`src/rtl/rs_bank_ctrl_if.sv`:
```
// Requester/bank-side bundle for rs_bank_ctrl: request ports, grant pulse,
// SR drive to the flop bank, Q feedback and status.
interface rs_bank_ctrl_if #(
  parameter int NREQ = 4,
  parameter int NFF  = 8,
  parameter int IDXW = 3
);
  logic [NREQ-1:0]      req;
  logic [2*NREQ-1:0]    req_op;
  logic [IDXW*NREQ-1:0] req_idx;
  logic [NREQ-1:0]      gnt;
  logic [2*NFF-1:0]     sr_out;
  logic [NFF-1:0]       q_in;
  logic                 busy;
  logic                 done;
  logic                 err;
  logic                 err_clr;

  modport slave (
    input  req, req_op, req_idx, q_in, err_clr,
    output gnt, sr_out, busy, done, err
  );

  modport master (
    output req, req_op, req_idx, q_in, err_clr,
    input  gnt, sr_out, busy, done, err
  );
endinterface

```
`src/rtl/rs_bank_ctrl.sv`:
```
// Round-robin sequencer that shares a bank of clocked RS flops: grants one
// requester, drives one SR pair for a single cycle, then verifies the flop's Q.
module rs_bank_ctrl #(
  parameter int NREQ = 4,
  parameter int NFF  = 8,
  parameter int IDXW = 3
) (
  input  logic        clk,
  input  logic        rst_n,
  rs_bank_ctrl_if.slave bus
);

  localparam int PTRW = (NREQ > 1) ? $clog2(NREQ) : 1;

  typedef enum logic [1:0] {
    S_IDLE  = 2'd0,
    S_DRIVE = 2'd1,
    S_CHECK = 2'd2
  } state_t;

  typedef enum logic [1:0] {
    OP_NOP = 2'b00,
    OP_CLR = 2'b01,
    OP_SET = 2'b10,
    OP_TGL = 2'b11
  } op_t;

  // Registered state and outputs
  state_t            r_state;
  logic [PTRW-1:0]   r_ptr;
  logic [NREQ-1:0]   r_gnt;
  logic [2*NFF-1:0]  r_sr;
  logic              r_busy;
  logic              r_done;
  logic              r_err;
  logic [IDXW-1:0]   r_idx;
  logic              r_idx_ok;
  logic              r_exp;

  // Next-state values
  state_t            w_state_nxt;
  logic [PTRW-1:0]   w_ptr_nxt;
  logic [NREQ-1:0]   w_gnt_nxt;
  logic [2*NFF-1:0]  w_sr_nxt;
  logic              w_busy_nxt;
  logic              w_done_nxt;
  logic              w_err_nxt;
  logic [IDXW-1:0]   w_idx_nxt;
  logic              w_idx_ok_nxt;
  logic              w_exp_nxt;

  // Arbitration and decode of the winning request
  logic              w_found;
  logic [PTRW-1:0]   w_win;
  op_t               w_req_op;
  logic [IDXW-1:0]   w_req_idx;
  logic              w_tgt_ok;
  logic              w_tgt_q;
  logic [1:0]        w_code;
  logic              w_exp;
  logic              w_chk_q;

  // Round-robin search: first asserted req at or above the pointer, wrapping.
  always_comb begin
    // NOTE: every combinational output gets a default before any branch, so no
    // path leaves it unassigned and no latch is inferred.
    w_found = 1'b0;
    w_win   = '0;
    for (int off = 0; off < NREQ; off++) begin
      if (!w_found && bus.req[PTRW'((int'(r_ptr) + off) % NREQ)]) begin
        w_found = 1'b1;
        w_win   = PTRW'((int'(r_ptr) + off) % NREQ);
      end
    end
  end

  always_comb begin
    w_req_op  = OP_NOP;
    w_req_idx = '0;
    for (int k = 0; k < NREQ; k++) begin
      if (PTRW'(k) == w_win) begin
        w_req_op  = op_t'(bus.req_op[2*k +: 2]);
        w_req_idx = bus.req_idx[IDXW*k +: IDXW];
      end
    end
  end

  // Target lookup; an index past the bank leaves w_tgt_ok low.
  always_comb begin
    w_tgt_ok = 1'b0;
    w_tgt_q  = 1'b0;
    for (int i = 0; i < NFF; i++) begin
      if (IDXW'(i) == w_req_idx) begin
        w_tgt_ok = 1'b1;
        w_tgt_q  = bus.q_in[i];
      end
    end
  end

  // Toggle is turned into a plain set or clear here, so 2'b11 never leaves.
  always_comb begin
    w_code = 2'b00;
    w_exp  = w_tgt_q;
    unique case (w_req_op)
      OP_SET: begin w_code = 2'b10; w_exp = 1'b1; end
      OP_CLR: begin w_code = 2'b01; w_exp = 1'b0; end
      OP_TGL: begin w_code = w_tgt_q ? 2'b01 : 2'b10; w_exp = ~w_tgt_q; end
      default: begin w_code = 2'b00; w_exp = w_tgt_q; end
    endcase
  end

  always_comb begin
    w_chk_q = 1'b0;
    for (int i = 0; i < NFF; i++) begin
      if (IDXW'(i) == r_idx) w_chk_q = bus.q_in[i];
    end
  end

  // Next-state and registered-output logic
  always_comb begin
    w_state_nxt  = r_state;
    w_ptr_nxt    = r_ptr;
    w_gnt_nxt    = '0;
    w_sr_nxt     = '0;
    w_done_nxt   = 1'b0;
    w_err_nxt    = bus.err_clr ? 1'b0 : r_err;
    w_idx_nxt    = r_idx;
    w_idx_ok_nxt = r_idx_ok;
    w_exp_nxt    = r_exp;

    unique case (r_state)
      S_IDLE: begin
        if (w_found) begin
          w_gnt_nxt    = NREQ'(1) << w_win;
          w_ptr_nxt    = PTRW'((int'(w_win) + 1) % NREQ);
          w_idx_nxt    = w_req_idx;
          w_idx_ok_nxt = w_tgt_ok;
          w_exp_nxt    = w_exp;
          for (int i = 0; i < NFF; i++) begin
            if (IDXW'(i) == w_req_idx) w_sr_nxt[2*i +: 2] = w_code;
          end
          w_state_nxt  = S_DRIVE;
        end
      end
      S_DRIVE: begin
        w_state_nxt = S_CHECK;
      end
      S_CHECK: begin
        w_done_nxt  = 1'b1;
        // A new error overrides a same-cycle err_clr.
        if (!r_idx_ok || (w_chk_q != r_exp)) w_err_nxt = 1'b1;
        w_state_nxt = S_IDLE;
      end
      default: begin
        w_state_nxt = S_IDLE;
      end
    endcase

    w_busy_nxt = (w_state_nxt != S_IDLE);
  end

  // NOTE: every register here is a plain flop, so all of them take an async
  // reset value; there is no memory array that would need to stay unreset.
  always_ff @(posedge clk or negedge rst_n) begin
    if (!rst_n) begin
      r_state  <= S_IDLE;
      r_ptr    <= '0;
      r_gnt    <= '0;
      r_sr     <= '0;
      r_busy   <= 1'b0;
      r_done   <= 1'b0;
      r_err    <= 1'b0;
      r_idx    <= '0;
      r_idx_ok <= 1'b0;
      r_exp    <= 1'b0;
    end else begin
      // NOTE: non-blocking updates so every flop samples pre-edge values.
      r_state  <= w_state_nxt;
      r_ptr    <= w_ptr_nxt;
      r_gnt    <= w_gnt_nxt;
      r_sr     <= w_sr_nxt;
      r_busy   <= w_busy_nxt;
      r_done   <= w_done_nxt;
      r_err    <= w_err_nxt;
      r_idx    <= w_idx_nxt;
      r_idx_ok <= w_idx_ok_nxt;
      r_exp    <= w_exp_nxt;
    end
  end

  assign bus.gnt    = r_gnt;
  assign bus.sr_out = r_sr;
  assign bus.busy   = r_busy;
  assign bus.done   = r_done;
  assign bus.err    = r_err;

endmodule

```
`src/flat_wrapper.sv`:
```
// flat-port wrapper written by rule: the top's interface ports become plain ports
module rs_bank_ctrl_flat 
#(
  parameter int NREQ = 4,
  parameter int NFF  = 8,
  parameter int IDXW = 3
)
  (clk, rst_n, bus_req, bus_req_op, bus_req_idx, bus_q_in, bus_err_clr, bus_gnt, bus_sr_out, bus_busy, bus_done, bus_err);
  rs_bank_ctrl_if #(.NREQ(NREQ), .NFF(NFF), .IDXW(IDXW)) bus_i ();
  input  logic clk;
  input  logic rst_n;
  input wire logic [$bits(bus_i.req)-1:0] bus_req;
  input wire logic [$bits(bus_i.req_op)-1:0] bus_req_op;
  input wire logic [$bits(bus_i.req_idx)-1:0] bus_req_idx;
  input wire logic [$bits(bus_i.q_in)-1:0] bus_q_in;
  input wire logic [$bits(bus_i.err_clr)-1:0] bus_err_clr;
  output wire logic [$bits(bus_i.gnt)-1:0] bus_gnt;
  output wire logic [$bits(bus_i.sr_out)-1:0] bus_sr_out;
  output wire logic [$bits(bus_i.busy)-1:0] bus_busy;
  output wire logic [$bits(bus_i.done)-1:0] bus_done;
  output wire logic [$bits(bus_i.err)-1:0] bus_err;
  assign bus_i.req = bus_req;
  assign bus_i.req_op = bus_req_op;
  assign bus_i.req_idx = bus_req_idx;
  assign bus_i.q_in = bus_q_in;
  assign bus_i.err_clr = bus_err_clr;
  assign bus_gnt = bus_i.gnt;
  assign bus_sr_out = bus_i.sr_out;
  assign bus_busy = bus_i.busy;
  assign bus_done = bus_i.done;
  assign bus_err = bus_i.err;
  rs_bank_ctrl #(.NREQ(NREQ), .NFF(NFF), .IDXW(IDXW)) u_core (.clk(clk), .rst_n(rst_n), .bus(bus_i));
endmodule
```
`config.mk`:
```
export PLATFORM = ihp-sg13g2
export DESIGN_NAME = rs_bank_ctrl_flat
export DESIGN_NICKNAME = d
export VERILOG_FILES = /design/src/rtl/rs_bank_ctrl_if.sv /design/src/rtl/rs_bank_ctrl.sv /design/src/flat_wrapper.sv
export SDC_FILE = /design/constraint.sdc
export NUM_CORES = 1
export LEC_CHECK = 0
export BUFFER_PORTS_ARGS = -buffer_cell sg13g2_buf_2
export CORE_MARGIN = 17
export CORE_UTILIZATION = 54
export CTS_BUF_LIST = sg13g2_buf_8 sg13g2_buf_16
export DETAILED_ROUTE_END_ITERATION = 16
export HOLD_SLACK_MARGIN = 0.05
export PLACE_DENSITY = 0.85
export SKIP_LAST_GASP = 1
export SLEW_MARGIN = 20
export SYNTH_ARGS = -nofsm -noshare
export SYNTH_HDL_FRONTEND = slang
export SYNTH_SLANG_ARGS = --single-unit
```
`constraint.sdc`:
```
create_clock -name clk -period 5.2 [get_ports clk]
set_input_delay 0.78 -clock clk [delete_from_list [all_inputs] [get_ports clk]]
set_output_delay 0.78 -clock clk [all_outputs]
set_load 0.01 [all_outputs]
```
-- Yosys cells after proc, flatten, opt, wreduce, memory -nomap -nowiden
Index checks and enable logic that the tools add are counted.
- input bits: 35
- flip-flop bits (word level): 32
- output and inout port bits: 23
- logic and storage cells: 130
- muxes and demuxes: 73
- reductions and logical operators: 14
- shift-type cells: 1
- $add $sub $neg: 4
- order comparisons: 4
- equal/unequal tests: 23
- bitwise logic cells: 1
- operators by type and width (operator ; count):
    $mux W1 ; 40
    $mux W2 ; 18
    $mux W16 ; 2
    $eq A3 B3 Y1 const A ; 8
    $lt A2 B4 Y1 const B ; 4
    $eq A2 B3 Y1 const A ; 4
    $mux W3 ; 4
    $bmux W1 S2 ; 4
    $mux W4 ; 2
    $eq A1 B3 Y1 const A ; 2
    $eq A2 B2 Y1 const B ; 3
    $logic_not A3 Y1 ; 2
    $pmux W2 S3 ; 1
    $add A2 B1 Y2 const B ; 2
    $add A2 B2 Y2 const B ; 2
    $eq A2 B1 Y1 const B ; 2
    $eq A2 B2 Y1 const A ; 2
    $logic_not A1 Y1 ; 4
    $logic_not A2 Y1 ; 2
    $pmux W2 S2 ; 1
    $shl A1 B2 Y4 const A ; 1
    $logic_and A1 B1 Y1 ; 3
    $pmux W1 S3 ; 1
    $eq A1 B2 Y1 const A ; 1
    5 further kinds ; 5

-- Depth between registers and ports, before layout
Gate-level depths: netlist of run 1.
- depth after elaboration: 32
- mapped depth: 11
- gate-level depth less buffers: 8

-- Worst setup path before layout of run 1
OpenSTA, ideal clock, no wires.
- path type: input port to flip-flop
- start point: in bus_req[0]
- end point: reg u_core.r_sr[2], in the netlist u_core.bus.sr_out[2]
- setup slack: 3013 ps
- buffers on the path: 2
- stages on the path: 9
- library setup time: 145 ps
- data required time: 5055 ps
- arrival time: 2042 ps
- cell sequence: a221oi_1 nand3_1 mux4_1 buf_4 mux2_1 mux4_1 and2_1 buf_4 nor4_1
- word-level cells in the longest chain between the ends: 32
- elaborated cells on any way between the ends: 62
- those cells by class: 13 x eq/ne; 41 x mux; 8 x reduce/logical
- ends and longest elaborated chain (item ; RTL line ; source):
    start: declaration ; flat_wrapper.sv:12 ; input wire logic [$bits(bus_i.req)-1:0] bus_req;
    $bmux W1 S2 ; rs_bank_ctrl.sv:70 ; if (!w_found && bus.req[PTRW'((int'(r_ptr) + off) % NREQ)]) begin
    $mux W1 (implied by the code) (2 in a row) ; rs_bank_ctrl.sv:70 ;
    $mux W1 ; rs_bank_ctrl.sv:70 ;
    $logic_not A1 Y1 ; rs_bank_ctrl.sv:70 ;
    $logic_and A1 B1 Y1 ; rs_bank_ctrl.sv:70 ;
    $mux W1 ; rs_bank_ctrl.sv:70 ;
    $logic_not A1 Y1 ; rs_bank_ctrl.sv:70 ;
    $logic_and A1 B1 Y1 ; rs_bank_ctrl.sv:70 ;
    [9 not listed] ; n/a ;
    $logic_not A3 Y1 ; rs_bank_ctrl.sv:93 ; if (IDXW'(i) == w_req_idx) begin
    $mux W1 (8 in a row) ; rs_bank_ctrl.sv:93 ;
    $mux W2 ; rs_bank_ctrl.sv:107 ; OP_TGL: begin w_code = w_tgt_q ? 2'b01 : 2'b10; w_exp = ~w_tgt_q; end
    $pmux W2 S3 ; rs_bank_ctrl.sv:104 ; unique case (w_req_op)
    $mux W2 ; rs_bank_ctrl.sv:140 ; if (IDXW'(i) == w_req_idx) w_sr_nxt[2*i +: 2] = w_code;
    $mux W16 (*) ; rs_bank_ctrl.sv:133 ; if (w_found) begin
    $mux W16 (*) ; rs_bank_ctrl.sv:131 ; unique case (r_state)
    via u_core.w_sr_nxt[2] ; rs_bank_ctrl.sv:44 ; logic [2*NFF-1:0] w_sr_nxt;
    end signal: assignment ; rs_bank_ctrl.sv:181 ; r_sr <= w_sr_nxt;
    end: declaration ; rs_bank_ctrl.sv:32 ; logic [2*NFF-1:0] r_sr;
The timed path passes the listed nets; every way through them passes the cells marked *. The select of a mux whose other input is x is not followed.
A chain may end at the register's enable or synchronous reset.

-- Worst setup path in the final report of run 1
Same ends and word-level chain as after synthesis.

==> flow_summary_export.csv, run 1 <==
group,metric,value,unit
yosys,synthTopCellsByCount,"dfrbpq_1, inv_1, mux2_1, nor3_1, nor4_1",
power_and_ir_drop,p_sw,233,µW
routing,wl_metal2,2880,µm
cts,cts_tree,"done",
critical_path,cp_max_fo,8,
cts,cts_hold_buf,0,
power_and_ir_drop,p_int,694,µW
critical_path,critical_path_required,5190,ps
floorplanning,num_rows,18,
global_route,grt_usage,7.52,%
critical_path,critPathArrivalTime,2570,ps
yosys,synth.most_common_cell,"dfrbpq_1",
global_route,grt_antenna_before_repair,0,
job,maxCapViolations,0,
cts,worstSkewPairLatency,160,ps
critical_path,cp_cell_sequence,"buf_2 > a221oi_1 > nand3_1 > mux4_1 > buf_1 > mux2_1 > mux4_1 > and2_1 > nor4_1",
timing,slew_violations,0,
global_route,grt_pass1_vias,1328,
timing,fanout_violations,0,
placement,hpwl,4470,µm
yosys,yosysTopAreaCellShare,56.6,%
yosys,synth_warnings,1,
cts,cts_root_buf,"buf_8",
timing,relSlewSlack,79.3,%
cells_and_area,area_delta_synth_final,26.5,%
timing,clock_skew,1.58,ps
global_route,grt_pass1_wl,8810,µm
critical_path,critPathSlowestCell,"mux4_1",
cts,htree_num_levels,3,
critical_path,cp-end-kind,"register",
cells_and_area,utilization,72.4,%
yosys,yosysSeqAreaShare,56.6,%
placement,numPortBuffers,57,
yosys,synth_comb_area_leader,"simple AND/OR/NAND/NOR gates",
critical_path,critPathTopFamily,"multiplexers",
floorplanning,n_tap_cell,0,
timing,max_freq,389,MHz
timing,post-route-min-period,2570,ps
critical_path,startpoint_type,"input pin",
timing,setup_tns,0,ps
critical_path,crit_buf_inv,2,
cells_and_area,fill_cells,200,
routing,dr.pass1.iters,4,
cts,clk_pin_slew,20,ps
power_and_ir_drop,comb_power_share,30.8,%
critical_path,reg2regPathDepth,9,
yosys,synth-simple-area-share,18.1,%
cts,cts_setup_buffers,0,
critical_path,path_class,"in -> reg",
power_and_ir_drop,ir_worst_vdd,0.00176,V
yosys,synth_cell_type_count,24,
timing,setup_viol,0,
yosys,syn_nets,163,
hold_path,hold_path_class,"reg -> reg",
floorplanning,die_w,106,µm
floorplanning,die_area,11200,µm²
yosys,synthMuxAreaShare,16.2,%
cts,postCtsResizedCells,0,
floorplanning,die_y,106,µm
hold_path,worstHoldPathCells,1,
yosys,syn_area,2770,µm²
routing,drc,0,
power_and_ir_drop,seq_power_share,48.7,%
power_and_ir_drop,clockPowerShare,20.5,%
yosys,ys_ff_latch,32,
routing,ant_nets,0,
status,status,"finished clean",
cells_and_area,final_layout_size_suffix_gt1_share,35.0,%
power_and_ir_drop,power.leakage,0.111,µW
timing,period_share,49.5,%
yosys,netlist_instances,128,
yosys,synth.largest_area_cell,"dfrbpq_1",
placement,post-place-ws,2480,ps
cts,numCtsBuffers,9,
cts,cts_max_path_buffers,2,
yosys,synthTopCellsByArea,"dfrbpq_1, mux4_1, mux2_1",
timing,layout_setup_ws,2630,ps
critical_path,crit_top_cell,"mux4_1",
timing,rsz0062_at_grt,"no",
yosys,ys_dominant_reg_cell,"dfrbpq_1",
yosys,synth-compound-area-share,3.41,%
yosys,synth-xor-area-share,1.05,%
routing,viasPerCell,6.26,
floorplanning,core,4830,µm²
timing,finalHoldViolCount,0,
power_and_ir_drop,switching_share,25.2,%
yosys,avgSynthCellArea,21.6,µm²
critical_path,crit_path_max_incr_delay,330,ps
floorplanning,io_pins,58,
power_and_ir_drop,p_per_area,265,nW/µm²
cells_and_area,num-nets-final,234,
critical_path,path_depth,9,
placement,place.gp.congestion,0.590,
floorplanning,start_util,57.3,%
routing,drtIter0Drc,76,
global_route,grt_max_degree,9,
timing,worst_pin_slew,519,ps
routing,wl_metal3,2610,µm
routing,route.metal4.wl,149,µm
timing,whs,315,ps
cts,cts.sink_count,32,
routing,wirelength,5640,µm
routing,wire_per_inst,28.6,µm
cells_and_area,antenna_cells,0,
routing,vias,1234,
global_route,grt_overflow,0,
## placed cells by master (no fill, tap or decap)
cell,count
buf_8,9
dfrbpq_1,32
inv_1,11
and2_1,2
buf_2,57
a21oi_1,2
xnor2_1,2
buf_1,10
nor2_1,6
nor2b_1,4
and3_1,1
nand2_1,3
mux2_1,10
a221oi_1,1
nor3_1,10
or2_1,4
nor4_1,8
nand3b_1,2
nand2b_1,4
a21o_1,2
mux4_1,7
nor4_2,3
nand3_1,3
o21ai_1,4
## cell families after synthesis
| family | Yosys count |
|---|---|
| buffers and inverters | 18 |
| AOI/OAI and AO/OA | 9 |
| and+or+nand+nor | 50 |
| xor gates and xnor gates | 2 |
| muxes | 17 |
| DFF | 32 |
## metal layers
metal / track usage (%) / share of wire (%)
Metal2: 19.8 / 51
Metal3: 11.3 / 46
Metal4: 0 / 2.6
Metal5: 0 / 0
## power groups by stage
stage | clock network [µW] | registers, µW | logic [µW]
floorplan | 0 | 453 | 210
global placement | 0 | 450 | 271
detailed placement | 0 | 452 | 284
CTS | 193 | 452 | 285
global route | 203 | 457 | 311
finish | 190 | 452 | 286
## path summary, 6_finish.rpt
check | startpoint | slack, ps | to
worst min register to register | u_core.r_idx_ok | 310 | u_core.r_idx_ok
worst min-delay path | u_core.r_idx_ok | 310 | u_core.r_idx_ok
max in group asynchronous | rst_n | 3860 | u_core.bus.busy
worst max-delay path | bus_req[0] | 2630 | u_core.bus.sr_out[2]
min in group asynchronous | rst_n | 800 | u_core.r_idx[2]
worst max register to register | u_core.r_ptr[1] | 3020 | u_core.bus.sr_out[2]
## worst reg2reg max path, stage delays in order, from the launching register on
cell      delay, ps
dfrbpq_1        240
nor2_1           80
a221oi_1        140
nand3_1         240
mux4_1          330
buf_1           160
mux2_1          200
mux4_1          240
and2_1          190
nor4_1          210
## cell type report
cell class / count / area, µm² / share of cell area (%)
flip-flops and latches: 32 / 1570 / 44.8
inverters: 11 / 59.9 / 1.71
repair buffers: 67 / 590 / 16.8
multi-input cells: 78 / 1070 / 30.6
clock buffers: 9 / 212 / 6.06
## stage by stage
stage	power [µW]	instance area (µm²)	std cells
after global placement	721	3290	188
after detailed placement	735	3290	188
after global routing	972	3500	197
after CTS	930	3500	197
after floorplan	663	2770	128
final	927	3500	197
## state kept, by name, summed over array words and instances (netlist names)
signal and flops:
u_core.bus.busy 1, u_core.bus.done 1, u_core.bus.err 1, u_core.bus.gnt 4, u_core.bus.sr_out 16, u_core.r_exp 1
u_core.r_idx 3, u_core.r_idx_ok 1, u_core.r_ptr 2, u_core.r_state 2
Power figures use the tool's default switching activity.
==> run 2: changes to the inputs <==
CORE_UTILIZATION = 50   (was 54)
PLACE_DENSITY = 0.79   (was 0.85)
clock period = 2.4 ns   (was 5.2 ns; I/O delays follow)
==> flow_summary_export.csv, run 2 (synthesized netlist as in run 1, its figures left out) <==
group,metric,value,unit
cells_and_area,area_delta_synth_final,26.7,%
power_and_ir_drop,seq_power_share,49.0,%
floorplanning,io_pins,58,
floorplanning,die_area,11800,µm²
timing,finalHoldViolCount,0,
status,status,"finished clean",
power_and_ir_drop,p_per_area,569,nW/µm²
placement,place.gp.congestion,0.575,
timing,setup_viol,0,
cts,worstSkewPairLatency,160,ps
critical_path,critPathArrivalTime,2080,ps
cts,cts.sink_count,32,
global_route,grt_pass1_wl,8510,µm
critical_path,startpoint,"u_core.r_ptr[1]",
cts,cts_setup_buffers,0,
critical_path,r2r_start,"u_core.r_ptr[1]",
timing,post-route-min-period,2060,ps
global_route,grt_max_degree,9,
global_route,grt_pass1_vias,1258,
hold_path,hold_path_class,"reg -> reg",
critical_path,r2r_slack,340,ps
routing,vias,1190,
placement,hpwl,4280,µm
critical_path,cp-end-kind,"register",
floorplanning,die_y,108,µm
cells_and_area,num-nets-final,235,
routing,ant_nets,0,
floorplanning,num_rows,19,
floorplanning,n_tap_cell,0,
cells_and_area,fill_cells,258,
placement,numPortBuffers,57,
power_and_ir_drop,p_int,1500,µW
timing,period_share,85.8,%
timing,slew_violations,0,
cells_and_area,antenna_cells,0,
routing,wire_per_inst,26.7,µm
routing,route.metal4.wl,118,µm
power_and_ir_drop,comb_power_share,30.5,%
routing,viasPerCell,6.01,
critical_path,crit_path_max_incr_delay,360,ps
routing,wirelength,5290,µm
floorplanning,start_util,52.2,%
cts,cts_root_buf,"buf_8",
cts,cts_tree,"done",
cells_and_area,layout_commonest_cell,"buf_2",
power_and_ir_drop,p_sw,492,µW
cells_and_area,largest_reg_flops,16,
timing,rsz0062_at_grt,"no",
critical_path,cp_max_fo,8,
timing,relSlewSlack,85.4,%
cts,cts_hold_buf,0,
timing,clock_skew,1.51,ps
timing,worst_pin_slew,367,ps
critical_path,reg2regPathDepth,8,
timing,fanout_violations,0,
timing,setup_tns,0,ps
critical_path,path_class,"reg -> reg",
cells_and_area,utilization,66.1,%
global_route,grt_antenna_before_repair,0,
power_and_ir_drop,ir_worst_vdd,0.00452,V
floorplanning,core,5310,µm²
cts,htree_num_levels,3,
critical_path,cp_cell_sequence,"nor2_1 > a221oi_1 > nand3_1 > mux4_1 > mux2_1 > mux4_1 > o21ai_1 > nor3_1",
routing,wl_metal3,2250,µm
routing,drtIter0Drc,75,
power_and_ir_drop,switching_share,24.6,%
routing,wl_metal2,2920,µm
global_route,grt_overflow,0,
timing,max_freq,485,MHz
cells_and_area,final_cell_mix,"buf_2, dfrbpq_1, inv_1, buf_1",
global_route,grt_usage,6.69,%
cts,clk_pin_slew,20,ps
placement,dp_cells,189,
routing,dr.pass1.iters,4,
power_and_ir_drop,clockPowerShare,20.5,%
critical_path,r2r-end,"u_core.bus.sr_out[7]",
cells_and_area,final_layout_size_suffix_gt1_share,34.8,%
floorplanning,die_w,108,µm
power_and_ir_drop,power.leakage,0.136,µW
routing,drc,0,
critical_path,critical_path_required,2420,ps
cells_and_area,final_cells,198,
cts,numCtsBuffers,9,
cts,postCtsResizedCells,0,
critical_path,crit_top_cell,"mux4_1",
job,maxCapViolations,0,
cts,cts_max_path_buffers,2,
critical_path,cp-endpoint,"u_core.bus.sr_out[7]",
critical_path,critPathSlowestCell,"mux4_1",
critical_path,startpoint_type,"register",
[run 2: changes by cell type in the layout (fill, tap and decap cells not counted)]
cell   change
buf_1      +1
[run 2: worst min-delay path by stage]
| stage | start | end | slack [ps] | depth (start not counted) |
|---|---|---|---|---|
| 6_report | u_core.r_idx_ok | u_core.r_idx_ok | 310 | 1 |
| 5_1_grt | u_core.r_idx_ok | u_core.r_idx_ok | 320 | 1 |
| 4_1_cts | u_core.r_idx_ok | u_core.r_idx_ok | 310 | 1 |
| 3_5_place_dp | u_core.r_idx_ok | u_core.r_idx_ok | 300 | 1 |
| 3_3_place_gp | u_core.r_idx_ok | u_core.r_idx_ok | 300 | 1 |
| 2_1_floorplan | u_core.r_state[1] | u_core.r_state[1] | 280 | 1 |
[run 2: worst max-delay path: cells and delay by family (launching register included)]
| family | cells | cell delay, ps |
|---|---|---|
| simple gates | 3 | 430 |
| compound gates | 2 | 470 |
| mux | 3 | 790 |
| flops | 1 | 230 |
[run 2: area by class of cell]
cell class,instances,area (µm²),area share [%]
Inverter,11,59.9,1.71
Sequential cell,32,1570,44.7
Multi-Input combinational cell,78,1070,30.6
Timing Repair Buffer,68,597,17.0
Clock buffer,9,212,6.05
[run 2: layer usage]
metal   vias to the layer above  track usage [%]  share of wire [%]
Metal5                        -                0               0.13
Metal4                        2                0                2.2
Metal3                       30             9.41                 42
Metal2                      529             18.6                 55
Metal1                      629                -                  -
[run 2: stage by stage]
stage	hold slack [ps]	cell area (µm²)	power [µW]	worst slack, ps
6_report	308	3510	2000	340
5_1_grt	322	3510	2110	184
4_1_cts	308	3510	2010	367
3_5_place_dp	299	3300	1590	228
3_3_place_gp	296	3300	1570	329
2_1_floorplan	282	2770	1440	633
[run 2: power groups by stage]
stage	Combinational (µW)	Sequential [µW]	Clock, µW
5_1_grt	676	991	443
6_report	609	978	410
3_5_place_dp	611	982	0
3_3_place_gp	591	976	0
2_1_floorplan	455	982	0
4_1_cts	611	978	420
==> run 3: changes to the inputs <==
CORE_MARGIN = 35   (was 17)
==> flow_summary_export.csv, run 3 (synthesized netlist as in run 1, its figures left out) <==
group,metric,value,unit
power_and_ir_drop,ir_worst_vdd,0.00297,V
critical_path,path_class,"reg -> reg",
cells_and_area,antenna_cells,0,
critical_path,cp-end-kind,"register",
timing,post-route-min-period,2050,ps
critical_path,crit_path_max_incr_delay,350,ps
critical_path,critPathArrivalTime,2080,ps
cts,numCtsBuffers,9,
cts,postCtsResizedCells,0,
cells_and_area,fill_cells,238,
cts,worstSkewPairLatency,160,ps
routing,wl_metal3,3170,µm
floorplanning,start_util,55.1,%
global_route,grt_usage,4.10,%
floorplanning,die_area,20900,µm²
critical_path,r2r-end,"u_core.bus.sr_out[5]",
global_route,grt_antenna_before_repair,0,
cells_and_area,largest_reg_flops,16,
floorplanning,io_pins,58,
timing,max_freq,487,MHz
hold_path,worstHoldPathCells,1,
power_and_ir_drop,power.leakage,0.119,µW
global_route,grt_pass1_wl,9300,µm
cts,cts_root_buf,"buf_8",
cts,cts_setup_buffers,0,
hold_path,hold_end,"u_core.r_idx_ok",
cts,cts_tree,"done",
cells_and_area,utilization,69.7,%
routing,viasPerCell,5.94,
routing,route.metal4.wl,91,µm
cts,htree_num_levels,3,
critical_path,r2r_slack,350,ps
routing,wl_metal2,3100,µm
cts,cts_hold_buf,0,
cells_and_area,final_layout_size_suffix_gt1_share,35.5,%
cells_and_area,layout_commonest_cell,"buf_2",
cts,clk_pin_slew,20,ps
cells_and_area,area_delta_synth_final,26.5,%
timing,setup_viol,0,
timing,finalHoldViolCount,0,
routing,ant_nets,0,
routing,drtIter0Drc,40,
floorplanning,die_y,144,µm
placement,hpwl,5360,µm
timing,setup_tns,0,ps
timing,worst_pin_slew,359,ps
placement,place.gp.congestion,0.571,
power_and_ir_drop,p_per_area,570,nW/µm²
critical_path,cp_cell_sequence,"nor2_1 > a221oi_1 > nand3_1 > mux4_1 > mux2_1 > mux4_1 > o21ai_1 > nor3_1",
hold_path,hold_path_class,"reg -> reg",
global_route,grt_overflow,0,
timing,relSlewSlack,85.7,%
floorplanning,n_tap_cell,0,
floorplanning,die_w,144,µm
placement,numPortBuffers,57,
timing,rsz0062_at_grt,"no",
cells_and_area,final_cell_mix,"buf_2, dfrbpq_1, inv_1",
global_route,grt_pass1_vias,1288,
cells_and_area,num-nets-final,234,
routing,wire_per_inst,32.3,µm
critical_path,r2r_start,"u_core.r_ptr[1]",
cts,cts.sink_count,32,
cts,cts_max_path_buffers,2,
routing,dr.pass1.iters,4,
timing,period_share,85.6,%
critical_path,critPathSlowestCell,"mux4_1",
floorplanning,core,5030,µm²
critical_path,reg2regPathDepth,8,
routing,vias,1171,
timing,slew_violations,0,
floorplanning,num_rows,18,
global_route,grt_max_degree,9,
hold_path,hp-start,"u_core.r_idx_ok",
critical_path,startpoint_type,"register",
routing,drc,0,
timing,clock_skew,2.46,ps
status,status,"finished clean",
routing,wirelength,6370,µm
power_and_ir_drop,power,2000,µW
timing,fanout_violations,0,
critical_path,crit_top_cell,"mux4_1",
critical_path,cp_max_fo,8,
job,maxCapViolations,0,
critical_path,critical_path_required,2420,ps
[run 3: cell count changes in the layout (fill, tap and decap cells not counted), sizes merged]
cell,change
buf,-1
[run 3: layout make-up]
type	instances	area, µm²	area share [%]
sequential	32	1570	44.7
clock buffer	9	212	6.06
inverter	11	59.9	1.71
timing repair buffer	67	591	16.9
multi-input combinational	78	1070	30.6
[run 3: through the flow]
stage / hold WS (ps) / cell area [µm²] / cells / setup slack [ps]
2_1_floorplan: 282 / 2770 / 128 / 633
4_1_cts: 320 / 3500 / 197 / 365
5_1_grt: 329 / 3500 / 197 / 230
6_report: 313 / 3500 / 197 / 346
3_5_place_dp: 312 / 3290 / 188 / 217
3_3_place_gp: 297 / 3290 / 188 / 339
[run 3: how the worst max path moves through the flow]
stage	start	end	slack, ps
after floorplan	bus_req[0]	u_core.bus.sr_out[2]	630
after global placement	bus_req[0]	u_core.bus.sr_out[3]	340
after global routing	u_core.r_ptr[1]	u_core.bus.sr_out[5]	230
after CTS	u_core.r_ptr[1]	u_core.bus.sr_out[5]	360
after detailed placement	bus_req[0]	u_core.bus.sr_out[5]	220
final	u_core.r_ptr[1]	u_core.bus.sr_out[5]	350
[run 3: power breakdown]
part,internal [µW],switching (µW)
sequential,916,60.1
combinational,315,298
clock,274,136
[run 3: critical path, delay by kind of cell, from the launching register on]
| kind | cells | cell delay, ps |
|---|---|---|
| flip-flops | 1 | 230 |
| AO/OA/AOI/OAI | 2 | 470 |
| AND/OR/NAND/NOR | 3 | 430 |
| multiplexers | 3 | 780 |
[run 3: per-layer routing]
| layer | vias up | global-route usage [%] | part of all wire, % |
|---|---|---|---|
| Metal1 | 628 | - | - |
| Metal2 | 521 | 8.95 | 49 |
| Metal3 | 22 | 7.55 | 50 |
| Metal4 | 0 | 0 | 1.4 |
| Metal5 | - | 0 | 0 |
